`src/rtl/alu_rmw_sequencer.sv`:
```
// Read-modify-write sequencer for the 6502 shift/rotate group (ASL/LSR/ROL/ROR).
// Drives the registered ALU from latched operands and moves the operand over the memory bus.
module alu_rmw_sequencer #(
  parameter int ADDR_W  = 16,
  parameter int TIMEOUT = 15
) (
  input  logic              clk,
  input  logic              rst_n,
  input  logic              start,
  input  logic [3:0]        op_in,
  input  logic              mem_mode,
  input  logic [ADDR_W-1:0] addr_in,
  input  logic [7:0]        acc_in,
  input  logic [6:0]        status_in,
  input  logic              mem_ready,
  input  logic [7:0]        mem_rdata,
  output logic              mem_re,
  output logic              mem_we,
  output logic [ADDR_W-1:0] mem_addr,
  output logic [7:0]        mem_wdata,
  output logic [3:0]        alu_op,
  output logic [7:0]        alu_a,
  output logic [6:0]        alu_flags,
  input  logic [7:0]        alu_result,
  input  logic [6:0]        alu_flags_res,
  output logic              busy,
  output logic              done,
  output logic              err,
  output logic [7:0]        result,
  output logic [6:0]        status_out,
  output logic              status_we,
  output logic              acc_we
);

  // Opcode encodings and status bit positions shared with the alu instance.
  localparam logic [3:0] OP_ASL = 4'h5;
  localparam logic [3:0] OP_LSR = 4'h6;
  localparam logic [3:0] OP_ROL = 4'h7;
  localparam logic [3:0] OP_ROR = 4'h8;

  localparam int CARRY_FLAG    = 0;
  localparam int ZERO_FLAG     = 1;
  localparam int NEGATIVE_FLAG = 6;

  localparam int WD_W = (TIMEOUT < 2) ? 1 : $clog2(TIMEOUT);

  typedef enum logic [2:0] {
    IDLE, READ, DUMMY, EXEC, CAPT, WRITE, DONE
  } state_e;

  state_e              state_q;
  logic [3:0]          op_q;
  logic                mem_mode_q;
  logic [ADDR_W-1:0]   addr_q;
  logic [6:0]          status_q;
  logic [7:0]          operand_q;
  logic [7:0]          result_q;
  logic [6:0]          status_out_q;
  logic [WD_W-1:0]     wd_q;
  logic                mem_re_q;
  logic                mem_we_q;
  logic [ADDR_W-1:0]   mem_addr_q;
  logic [7:0]          mem_wdata_q;
  logic                busy_q;
  logic                done_q;
  logic                err_q;
  logic                status_we_q;
  logic                acc_we_q;

  logic                op_valid;
  logic                bus_state;
  logic                wd_expired;
  logic                wd_abort;
  logic [6:0]          status_merge;

  assign op_valid   = (op_in == OP_ASL) || (op_in == OP_LSR) ||
                      (op_in == OP_ROL) || (op_in == OP_ROR);
  assign bus_state  = (state_q == READ) || (state_q == DUMMY) || (state_q == WRITE);
  assign wd_expired = (TIMEOUT != 0) && (wd_q == WD_W'(TIMEOUT - 1));
  assign wd_abort   = bus_state && !mem_ready && wd_expired;

  // Only C, Z and N come from the shifter; every other bit keeps its value from start.
  always_comb begin
    status_merge                = status_q;
    status_merge[CARRY_FLAG]    = alu_flags_res[CARRY_FLAG];
    status_merge[ZERO_FLAG]     = alu_flags_res[ZERO_FLAG];
    status_merge[NEGATIVE_FLAG] = alu_flags_res[NEGATIVE_FLAG];
  end

  // NOTE: all state uses non-blocking assignments so every branch sees pre-edge values.
  always_ff @(posedge clk or negedge rst_n) begin
    if (!rst_n) begin
      state_q      <= IDLE;
      op_q         <= '0;
      mem_mode_q   <= 1'b0;
      addr_q       <= '0;
      status_q     <= '0;
      operand_q    <= '0;
      result_q     <= '0;
      status_out_q <= '0;
      wd_q         <= '0;
      mem_re_q     <= 1'b0;
      mem_we_q     <= 1'b0;
      mem_addr_q   <= '0;
      mem_wdata_q  <= '0;
      busy_q       <= 1'b0;
      done_q       <= 1'b0;
      err_q        <= 1'b0;
      status_we_q  <= 1'b0;
      acc_we_q     <= 1'b0;
    end else begin
      done_q      <= 1'b0;
      status_we_q <= 1'b0;
      acc_we_q    <= 1'b0;
      if (wd_abort) begin
        state_q  <= DONE;
        mem_re_q <= 1'b0;
        mem_we_q <= 1'b0;
        done_q   <= 1'b1;
        err_q    <= 1'b1;
      end else begin
        case (state_q)
          IDLE: begin
            if (start) begin
              op_q       <= op_in;
              mem_mode_q <= mem_mode;
              addr_q     <= addr_in;
              status_q   <= status_in;
              busy_q     <= 1'b1;
              err_q      <= 1'b0;
              if (!op_valid) begin
                state_q <= DONE;
                done_q  <= 1'b1;
                err_q   <= 1'b1;
              end else if (mem_mode) begin
                state_q    <= READ;
                mem_re_q   <= 1'b1;
                mem_addr_q <= addr_in;
                wd_q       <= '0;
              end else begin
                operand_q <= acc_in;
                state_q   <= EXEC;
              end
            end
          end
          READ: begin
            if (mem_ready) begin
              operand_q   <= mem_rdata;
              mem_re_q    <= 1'b0;
              mem_we_q    <= 1'b1;
              mem_wdata_q <= mem_rdata;
              wd_q        <= '0;
              state_q     <= DUMMY;
            end else begin
              wd_q <= wd_q + 1'b1;
            end
          end
          DUMMY: begin
            if (mem_ready) begin
              mem_we_q <= 1'b0;
              state_q  <= CAPT;
            end else begin
              wd_q <= wd_q + 1'b1;
            end
          end
          EXEC: state_q <= CAPT;
          CAPT: begin
            result_q     <= alu_result;
            status_out_q <= status_merge;
            if (mem_mode_q) begin
              state_q     <= WRITE;
              mem_we_q    <= 1'b1;
              mem_addr_q  <= addr_q;
              mem_wdata_q <= alu_result;
              wd_q        <= '0;
            end else begin
              state_q     <= DONE;
              done_q      <= 1'b1;
              status_we_q <= 1'b1;
              acc_we_q    <= 1'b1;
            end
          end
          WRITE: begin
            if (mem_ready) begin
              mem_we_q    <= 1'b0;
              state_q     <= DONE;
              done_q      <= 1'b1;
              status_we_q <= 1'b1;
            end else begin
              wd_q <= wd_q + 1'b1;
            end
          end
          DONE: begin
            state_q <= IDLE;
            busy_q  <= 1'b0;
            err_q   <= 1'b0;
          end
          default: state_q <= IDLE;
        endcase
      end
    end
  end

  // ALU inputs come straight from latched registers so stalls cannot disturb them.
  assign alu_op     = op_q;
  assign alu_a      = operand_q;
  assign alu_flags  = status_q;
  assign mem_re     = mem_re_q;
  assign mem_we     = mem_we_q;
  assign mem_addr   = mem_addr_q;
  assign mem_wdata  = mem_wdata_q;
  assign busy       = busy_q;
  assign done       = done_q;
  assign err        = err_q;
  assign result     = result_q;
  assign status_out = status_out_q;
  assign status_we  = status_we_q;
  assign acc_we     = acc_we_q;

endmodule

```
`config.mk`:
```
export PLATFORM = asap7
export DESIGN_NAME = alu_rmw_sequencer
export DESIGN_NICKNAME = d
export VERILOG_FILES = /design/src/rtl/alu_rmw_sequencer.sv
export SDC_FILE = /design/constraint.sdc
export NUM_CORES = 1
export LEC_CHECK = 0
export ABC_CLOCK_PERIOD_IN_PS = 440
export BUFFER_PORTS_ARGS = -buffer_cell BUFx2_ASAP7_75t_R
export CAP_MARGIN = 15
export CORE_MARGIN = 1.5
export CORE_UTILIZATION = 25
export CORNER = BC
export CTS_BUF_LIST = BUFx2_ASAP7_75t_R BUFx4_ASAP7_75t_R BUFx8_ASAP7_75t_R
export CTS_CLUSTER_DIAMETER = 5
export DETAILED_ROUTE_END_ITERATION = 10
export PLACE_DENSITY_LB_ADDON = 0.15
export SYNTH_ARGS = -nofsm -noshare
export SYNTH_HDL_FRONTEND = slang
export SYNTH_SLANG_ARGS = --single-unit
```
`constraint.sdc`:
```
# times in ps, capacitances in fF
create_clock -name clk -period 440 [get_ports clk]
set_input_delay 66 -clock clk [delete_from_list [all_inputs] [get_ports clk]]
set_output_delay 66 -clock clk [all_outputs]
set_load 0.5 [all_outputs]
```
==> metrics.md, run 1 <==
| Metric | Value |
|---|---|
| Outcome | completed |
| Largest net degree at the start of global routing | 90 |
| RR Startpoint | state_q[2] |
| Worst-path clk slew | 21 ps |
| Routed length on M4 | 148 µm |
| Syn-to-layout area delta | 21.6% |
| Row count | 61 |
| Worst slack, placed | 166 ps |
| GRT Total Usage | 5.32% |
| Final #Nets | 751 |
| Global-route wire length before repair | 2590 µm |
| Max cap viols | 0 |
| Commonest non-fill, non-tap cell in the layout | BUFx2 |
| Grt total ovfl | 0 |
| Die Wd | 19.6 µm |
| Post-CTS Hold Fix Bufs | 0 |
| Fmax | 3.55 GHz |
| FF-to-FF End | mem_wdata[5] |
| VDD IR max | 0.00399 V |
| Filler cells | 1392 |
| WHS Endpoint | alu_flags[6] |
| Vias | 4997 |
| Pleak | 39.1 nW |
| DRT Pass-1 Iters | 4 |
| Worst hold start | status_in[6] |
| Synth cell types | 33 |
| Area occupied by multi-input gates | 29.2 µm² |
| Number of port buffers | 123 |
| Clock Skew | 2.75 ps |
| CP Launch Type | flip-flop |
| Total die area | 386 µm² |
| Top Ports | 128 |
| Min Tclk post-route | 282 ps |
| Initial core utilization | 25.3% |
| Mapped Avg Cell Area | 0.140 µm² |
| Seq/Total Area, Yosys | 48.7% |
| Slowest CP cell | DFFASRHQNx1 |
| CTS Root Cell | BUFx4 |
| Final period util | 64.0% |
| Required @ worst endpoint | 484 ps |
| Seq cells post-synth | 89 |
| Critical-path cell list | BUFx3 > NOR2x1 > AND2x2 > AO21x1 > OA21x2 |
| Power per standard cell area | 20100 nW/µm² |
| Longest Clk Path Bufs | 2 |
| DRC | 0 |
| Starting DRC count in detailed routing | 106 |
| RSZ-0062 raised after global routing | false |
| Worst-Skew Late Latency | 48 ps |
| CP Capture Type | flip-flop |
| Vias in the first global route | 4679 |
| Hold path depth | 2 |
| Crit path DAT | 326 ps |
| Post-synth top flop | DFFASRHQNx1 |
| Vias per cell | 6.15 |
| Core box area | 274 µm² |
| Cell Area, Synth | 69.3 µm² |
| # diodes | 0 |
| Least-Margin Pin Slew | 265 ps |
| Final setup TNS | 0 ps |
| Relative slew slack | 17.2% |
| WL final | 1700 µm |
| Hold Crit Class | in -> reg |
| M2 WL | 653 µm |
| Antenna Nets Post-Route | 0 |
| Worst-path maximum fanout | 43 |
| Number of synthesis warnings | 1 |
| H-tree depth | 3 |
| Total CTS buffers | 9 |
| Placer congestion estimate | 0.546 |
| Die height | 19.6 µm |
| Post-cts sizing count | 0 |
| Final hold viol count | 0 |
| Synth Instances | 495 |
| CTS tree | built |
| Share of layout cells above drive strength 1 | 31.0% |
| Power, Total | 0.00169 W |
| Setup violators final | 0 |
| Worst Path Class, Setup | reg -> reg |
| M3 WL | 797 µm |
| Share of flip-flops with an asynchronous set or reset | 100% |
| Final worst slack | 158 ps |
| Setup bufs post-CTS | 0 |
| R2R Setup Slk | 158 ps |
| Most frequent cells in the layout | BUFx2 (124), DFFASRHQNx1 (89), TIEHIx1 (89) |
| Worst Reg2Reg Path Length in Cells | 5 |
| Register area | 33.7 µm² |
| Post-DP HPWL | 1250 µm |
| Wire length per cell | 2.08 µm |
| CTS Sinks | 89 |
| Max incr delay on CP | 77 ps |
| Hold Slack | 26.9 ps |
| Final Max Tran Viols | 0 |
power by group:
group / total [W] / internal, W / switching, W
clock: 0.000158 / 0.0000558 / 0.000103
sequential: 0.000662 / 0.000532 / 0.000130
combinational: 0.000873 / 0.000450 / 0.000423
total: 0.00169 / 0.00104 / 0.000655
final cells by class:
type / count / share of cell area [%]
tie: 89 / 4.62
tap: 122 / 4.22
clock inverter: 4 / 0.311
timing repair buffer: 126 / 11.0
inverter: 75 / 3.93
multi-input combinational: 298 / 34.7
sequential: 89 / 40.0
clock buffer: 10 / 1.18
logic make-up after synthesis:
group	Yosys count	share of synthesized area (%)
buffers and inverters	107	9.09
other	1	0.0631
DFF	89	48.7
AOI/OAI and AO/OA	133	20.2
and+or+nand+nor	165	21.9
per-layer routing:
layer	track usage, %	share of wire [%]
M2	11.4	39
M3	10.2	47
M4	2.32	8.7
M5	2.22	5.7
M6	0	0
M7	0	0
cell usage after synthesis (5+ instances only):
master | number | share of area, %
DFFASRHQNx1 | 89 | 49
INVx1 | 73 | 4.6
AO21x1 | 53 | 6.7
NAND2x1 | 50 | 6.3
OA21x2 | 36 | 5.3
NOR2x1 | 33 | 4.2
AND3x1 | 26 | 3.3
AOI21x1 | 25 | 4.2
AND2x2 | 19 | 2.4
BUFx2 | 19 | 2.0
OR3x1 | 15 | 1.9
AND4x1 | 10 | 1.5
BUFx3 | 7 | 0.88
BUFx6f | 5 | 1.1
OA211x2 | 5 | 0.84
OAI21x1 | 5 | 0.84
how the worst max path moves through the flow:
stage	from	to	depth (start not counted)	slack (ps)
after floorplan	op_in[3]	alu_a[0]	6	248
after global placement	state_q[2]	mem_wdata[3]	5	164
after detailed placement	state_q[2]	mem_wdata[3]	5	166
after CTS	state_q[2]	mem_wdata[5]	5	162
after global routing	state_q[2]	mem_wdata[5]	5	149
final	state_q[2]	mem_wdata[5]	5	158
flip-flops by register name (all words and copies together), names as in the netlist:
name	cells
alu_flags	7
mem_we	1
alu_op	4
mem_addr	16
mem_wdata	8
mem_re	1
err	1
result	8
done	1
alu_a	8
status_we	1
state_q	3
mem_mode_q	1
status_out	7
wd_q	4
acc_we	1
busy	1
addr_q	16
worst max-delay path, delay by kind of cell (launching register included):
kind,cells,cell delay [ps]
AND/OR/NAND/NOR,2,97
flip-flops,1,77
buffers and inverters,1,47
AO/OA/AOI/OAI,2,33
stage by stage:
step / util (%) / instance area (µm²) / std cells
after floorplan: - / 73.1 / 583
after global placement: 30.3 / 83.0 / 799
after detailed placement: 30.3 / 83.0 / 799
after CTS: 30.8 / 84.3 / 813
after global routing: 30.8 / 84.3 / 813
final: 30.8 / 84.3 / 813
Power figures use the tool's default switching activity.
==> run 2: changes to the inputs <==
- ABC_CLOCK_PERIOD_IN_PS: 440 -> 292
- clock period: 440 -> 292 ps (I/O delays scaled with it)
==> run 2 against run 1 <==
Cell count is 1.5% higher. Global-route usage hardly changed. Sequential power rose by 47%. Critical path depth grew 1. Setup slack lost 110 ps. Largest cell class unchanged. Power is 53% higher. Die area unchanged. Routed wire length down 0.47%. Design area rose by 1.4%. Via count rose by 1.8%. Highest routed layer unchanged. Largest power group unchanged. Non-clock buffer count up 10.
==> metrics.md, run 2 (synthesis gave the netlist of run 1 again) <==
| Metric | Value |
|---|---|
| Fmax | 4.10 GHz |
| Final #Nets | 761 |
| RSZ-0062 raised after global routing | false |
| Longest Clk Path Bufs | 2 |
| Core box area | 274 µm² |
| Largest net degree at the start of global routing | 37 |
| Worst Path Class, Setup | reg -> reg |
| Hold Crit Class | in -> async |
| Relative slew slack | 65.3% |
| Setup violators final | 0 |
| Power per standard cell area | 30400 nW/µm² |
| Wire length per cell | 2.04 µm |
| Post-CTS Hold Fix Bufs | 0 |
| Grt total ovfl | 0 |
| Row count | 61 |
| RR Startpoint | state_q[2] |
| Post-cts sizing count | 0 |
| FF-to-FF End | mem_addr[1] |
| Worst-path clk slew | 21 ps |
| Commonest non-fill, non-tap cell in the layout | BUFx2 |
| Area occupied by multi-input gates | 29.2 µm² |
| Worst-Skew Late Latency | 50 ps |
| CP Launch Type | flip-flop |
| Final core utilization | 31.2% |
| Final period util | 83.6% |
| # diodes | 0 |
| Setup bufs post-CTS | 0 |
| CTS Sinks | 89 |
| Die height | 19.6 µm |
| Crit path DAT | 288 ps |
| Clock Skew | 3.66 ps |
| Final setup TNS | 0 ps |
| Filler cells | 1387 |
| DRC | 0 |
| Vias per cell | 6.16 |
| WL final | 1690 µm |
| Least-Margin Pin Slew | 111 ps |
| Total die area | 386 µm² |
| Pleak | 40.1 nW |
| Placer congestion estimate | 0.557 |
| Antenna Nets Post-Route | 0 |
| GRT Total Usage | 5.35% |
| Worst-path maximum fanout | 20 |
| Share of layout cells above drive strength 1 | 32.1% |
| VDD IR max | 0.00641 V |
| Final Max Tran Viols | 0 |
| Top Ports | 128 |
| Required @ worst endpoint | 336 ps |
| Final hold viol count | 0 |
| Initial core utilization | 25.3% |
| Vias in the first global route | 4830 |
| Post-DP HPWL | 1310 µm |
| Worst Reg2Reg Path Length in Cells | 6 |
| Global-route wire length before repair | 2610 µm |
| Vias | 5085 |
| Most frequent cells in the layout | BUFx2 (125), DFFASRHQNx1 (89), TIEHIx1 (89) |
| H-tree depth | 3 |
| CTS tree | built |
| Total CTS buffers | 9 |
| DRT Pass-1 Iters | 3 |
| Outcome | completed |
| Register area | 33.7 µm² |
| Syn-to-layout area delta | 23.3% |
| Max cap viols | 0 |
| Min Tclk post-route | 244 ps |
| Die Wd | 19.6 µm |
| CP Capture Type | flip-flop |
| R2R Setup Slk | 48 ps |
| CTS Root Cell | BUFx4 |
| Number of port buffers | 123 |
| Critical-path cell list | BUFx3 > AND2x4 > OR3x1 > OA31x2 > NAND2x2 > AOI21x1 |
| Max incr delay on CP | 55 ps |
| Starting DRC count in detailed routing | 133 |
| Slowest CP cell | DFFASRHQNx1 |
-- run 2: final cells by class --
cell class | instances | share of cell area [%]
Tie cell | 89 | 4.56
Timing Repair Buffer | 136 | 11.9
Multi-Input combinational cell | 298 | 34.2
Inverter | 75 | 3.87
Clock inverter | 6 | 0.563
Clock buffer | 10 | 1.28
Tap cell | 122 | 4.16
Sequential cell | 89 | 39.5
-- run 2: metal layers --
metal | vias to the layer above | track usage (%) | wire length (µm)
M7 | - | 0 | 0
M6 | 0 | 0 | 0
M5 | 0 | 2.58 | 116
M4 | 104 | 2.14 | 138
M3 | 248 | 9.86 | 768
M2 | 2817 | 11.9 | 664
M1 | 1916 | - | -
-- run 2: power breakdown --
part / total (W) / leakage, nW / internal, W / switching [W]
clock: 0.000272 / 1.18 / 0.000101 / 0.000171
sequential: 0.000971 / 10.5 / 0.000799 / 0.000172
combinational: 0.00135 / 28.4 / 0.000688 / 0.000663
total: 0.00259 / 40.1 / 0.00159 / 0.00101
-- run 2: how the worst max path moves through the flow --
stage,startpoint,endpoint,slack (ps),depth (start not counted)
floorplan,state_q[2],mem_addr[10],108,8
global placement,state_q[2],mem_addr[5],54,6
detailed placement,state_q[2],mem_addr[0],49,6
CTS,state_q[2],mem_addr[0],48,6
global route,state_q[2],mem_addr[2],38,6
finish,state_q[2],mem_addr[1],48,6
-- run 2: per-stage QoR --
stage | area (µm²) | power [W] | hold slack, ps | worst slack [ps] | instances
2_1_floorplan | 73.1 | 0.00209 | 26.9 | 108 | 583
3_3_place_gp | 83.7 | 0.00234 | 37.9 | 54.2 | 807
3_5_place_dp | 83.7 | 0.00236 | 38.3 | 49.1 | 807
4_1_cts | 85.3 | 0.00262 | 1.70 | 47.6 | 823
5_1_grt | 85.4 | 0.00271 | 1.62 | 37.9 | 825
6_report | 85.4 | 0.00259 | 3.06 | 47.8 | 825
-- run 2: worst max-delay path: cells and delay by family, from the launching register on --
kind,cells,cell delay [ps]
AO/OA/AOI/OAI,2,55
flip-flops,1,55
buffers and inverters,1,28
AND/OR/NAND/NOR,3,88
==> run 3: changes to the inputs <==
- ABC_CLOCK_PERIOD_IN_PS: 292 -> 200
- clock period: 292 -> 200 ps (I/O delays scaled with it)
==> run 3 against run 2 <==
Clock power is 55% higher. Setup slack worse by 46 ps. First-iteration DRC count shrank 41%. Combinational power increased by 64%. Clock skew shrank 0.78 ps. Clock-buffer cell count up 1. Non-clock buffer count grew 56. Hold slack lost 1.7 ps. Largest power group unchanged. Highest routed layer unchanged. Routed wire length grew 2.9%.
==> metrics.md, run 3 (synthesis gave the netlist of run 1 again) <==
| Metric | Value |
|---|---|
| RR Startpoint | state_q[2] |
| Final #Nets | 817 |
| Required @ worst endpoint | 235 ps |
| Delay-heaviest family, CP | flip-flops |
| VDD IR max | 0.00908 V |
| DRC | 0 |
| Final setup TNS | 0 ps |
| Crit path DAT | 234 ps |
| Total CTS buffers | 9 |
| Share of layout cells above drive strength 1 | 37.8% |
| # diodes | 0 |
| Die height | 19.6 µm |
| Power per standard cell area | 44200 nW/µm² |
| Slowest CP cell | DFFASRHQNx1 |
| Clock Skew | 2.88 ps |
| Vias per cell | 6.00 |
| CTS Sinks | 89 |
| R2R Setup Slk | 1 ps |
| Worst Path Class, Setup | reg -> reg |
| Row count | 61 |
| Worst-path clk slew | 22 ps |
| Placed cells | 826 |
| Most frequent cells in the layout | BUFx2 (155), DFFASRHQNx1 (89), TIEHIx1 (89) |
| Placer congestion estimate | 0.552 |
| Least-Margin Pin Slew | 91.3 ps |
| RSZ-0062 raised after global routing | true |
| Worst Reg2Reg Path Length in Cells | 6 |
| Starting DRC count in detailed routing | 79 |
| Number of port buffers | 123 |
| Area occupied by multi-input gates | 29.6 µm² |
| H-tree depth | 3 |
| Vias | 5287 |
| Final period util | 99.3% |
| Relative slew slack | 71.5% |
| CP Capture Type | flip-flop |
| Top Ports | 128 |
| Worst-Skew Late Latency | 50 ps |
| Final Max Tran Viols | 0 |
| Crit path buf inv count | 1 |
| Filler cells | 1355 |
| CP Launch Type | flip-flop |
| Fmax | 5.03 GHz |
| Commonest non-fill, non-tap cell in the layout | BUFx2 |
| Final hold viol count | 0 |
| Total die area | 386 µm² |
| Max incr delay on CP | 59 ps |
| Grt total ovfl | 0 |
| Setup violators final | 0 |
| Antenna Nets Post-Route | 0 |
| Vias in the first global route | 5080 |
| Core box area | 274 µm² |
| Critical-path cell list | AND2x4 > OR3x1 > OA31x2 > BUFx3 > AND3x1 > AOI21x1 |
| Longest Clk Path Bufs | 2 |
| WL final | 1740 µm |
| Wire length per cell | 1.97 µm |
| GRT Total Usage | 5.45% |
| Outcome | completed |
| Max cap viols | 0 |
| Syn-to-layout area delta | 31.7% |
| Post-DP HPWL | 1360 µm |
| CTS Root Cell | BUFx4 |
| Worst-path maximum fanout | 8 |
| Register area | 33.7 µm² |
| FF-to-FF End | mem_addr[1] |
| Hold Crit Class | in -> async |
| Die Wd | 19.6 µm |
| Min Tclk post-route | 199 ps |
| Initial core utilization | 25.3% |
| Final Non-Filler Cells | 881 |
| Pleak | 45.4 nW |
| CTS tree | built |
| Global-route wire length before repair | 2710 µm |
| DRT Pass-1 Iters | 4 |
| Largest net degree at the start of global routing | 35 |
-- run 3: metal layers --
metal / global-route usage, % / routed length, µm / up-vias
M1: - / - / 2027
M6: 0 / 0 / 0
M4: 1.75 / 119 / 98
M7: 0 / 0 / -
M5: 2.45 / 116 / 0
M3: 10.2 / 795 / 255
M2: 12.4 / 704 / 2907
-- run 3: worst register-to-register path: stages, from the launching register on --
cell	delay [ps]
DFFASRHQNx1	59
AND2x4	23
OR3x1	20
OA31x2	35
BUFx3	26
AND3x1	14
AOI21x1	9
-- run 3: how the worst max path moves through the flow --
| stage | startpoint | cells after the start | slack, ps | end |
|---|---|---|---|---|
| floorplan | state_q[2] | 8 | 16 | mem_addr[10] |
| global placement | state_q[2] | 7 | -1 | mem_addr[0] |
| detailed placement | state_q[2] | 7 | -2 | mem_addr[2] |
| CTS | state_q[2] | 6 | 0.6 | mem_addr[0] |
| global route | state_q[2] | 6 | -2 | mem_addr[1] |
| finish | state_q[2] | 6 | 1 | mem_addr[1] |
-- run 3: timing repair --
item,CTS,global route
setup buffers,4,2
setup endpoints to repair,18,26
resized for setup,3,8
endpoints found under the hold margin,47,0
cloned,0,1
hold buffers,32,0
pin swaps,0,4
-- run 3: report_power, final --
| part | total (W) | internal [W] | switching [W] |
|---|---|---|---|
| Combinational | 0.00222 | 0.00117 | 0.00105 |
| Sequential | 0.00139 | 0.00117 | 0.000227 |
| Clock | 0.000422 | 0.000170 | 0.000252 |
| Total | 0.00404 | 0.00250 | 0.00153 |
-- run 3: stage by stage --
step / setup slack, ps / hold WS (ps) / total power [W] / area (µm²) / utilization (%)
final: 1.30 / 1.33 / 0.00404 / 91.3 / 33.3
after detailed placement: -2.31 / 38.0 / 0.00358 / 86.0 / 31.4
after global routing: -2.48 / 0.0948 / 0.00422 / 91.3 / 33.3
after floorplan: 16.3 / 13.1 / 0.00305 / 73.1 / -
after CTS: 0.644 / 0.425 / 0.00404 / 90.5 / 33.0
after global placement: -1.17 / 38.2 / 0.00356 / 86.0 / 31.4
-- run 3: layout make-up --
| cell class | count | share of cell area (%) |
|---|---|---|
| multi-input cells | 298 | 32.4 |
| well taps | 122 | 3.90 |
| repair buffers | 192 | 16.9 |
| clock inverters | 5 | 0.495 |
| clock buffers | 11 | 1.39 |
| tie cells | 89 | 4.27 |
| inverters | 75 | 3.63 |
| flip-flops and latches | 89 | 37.0 |
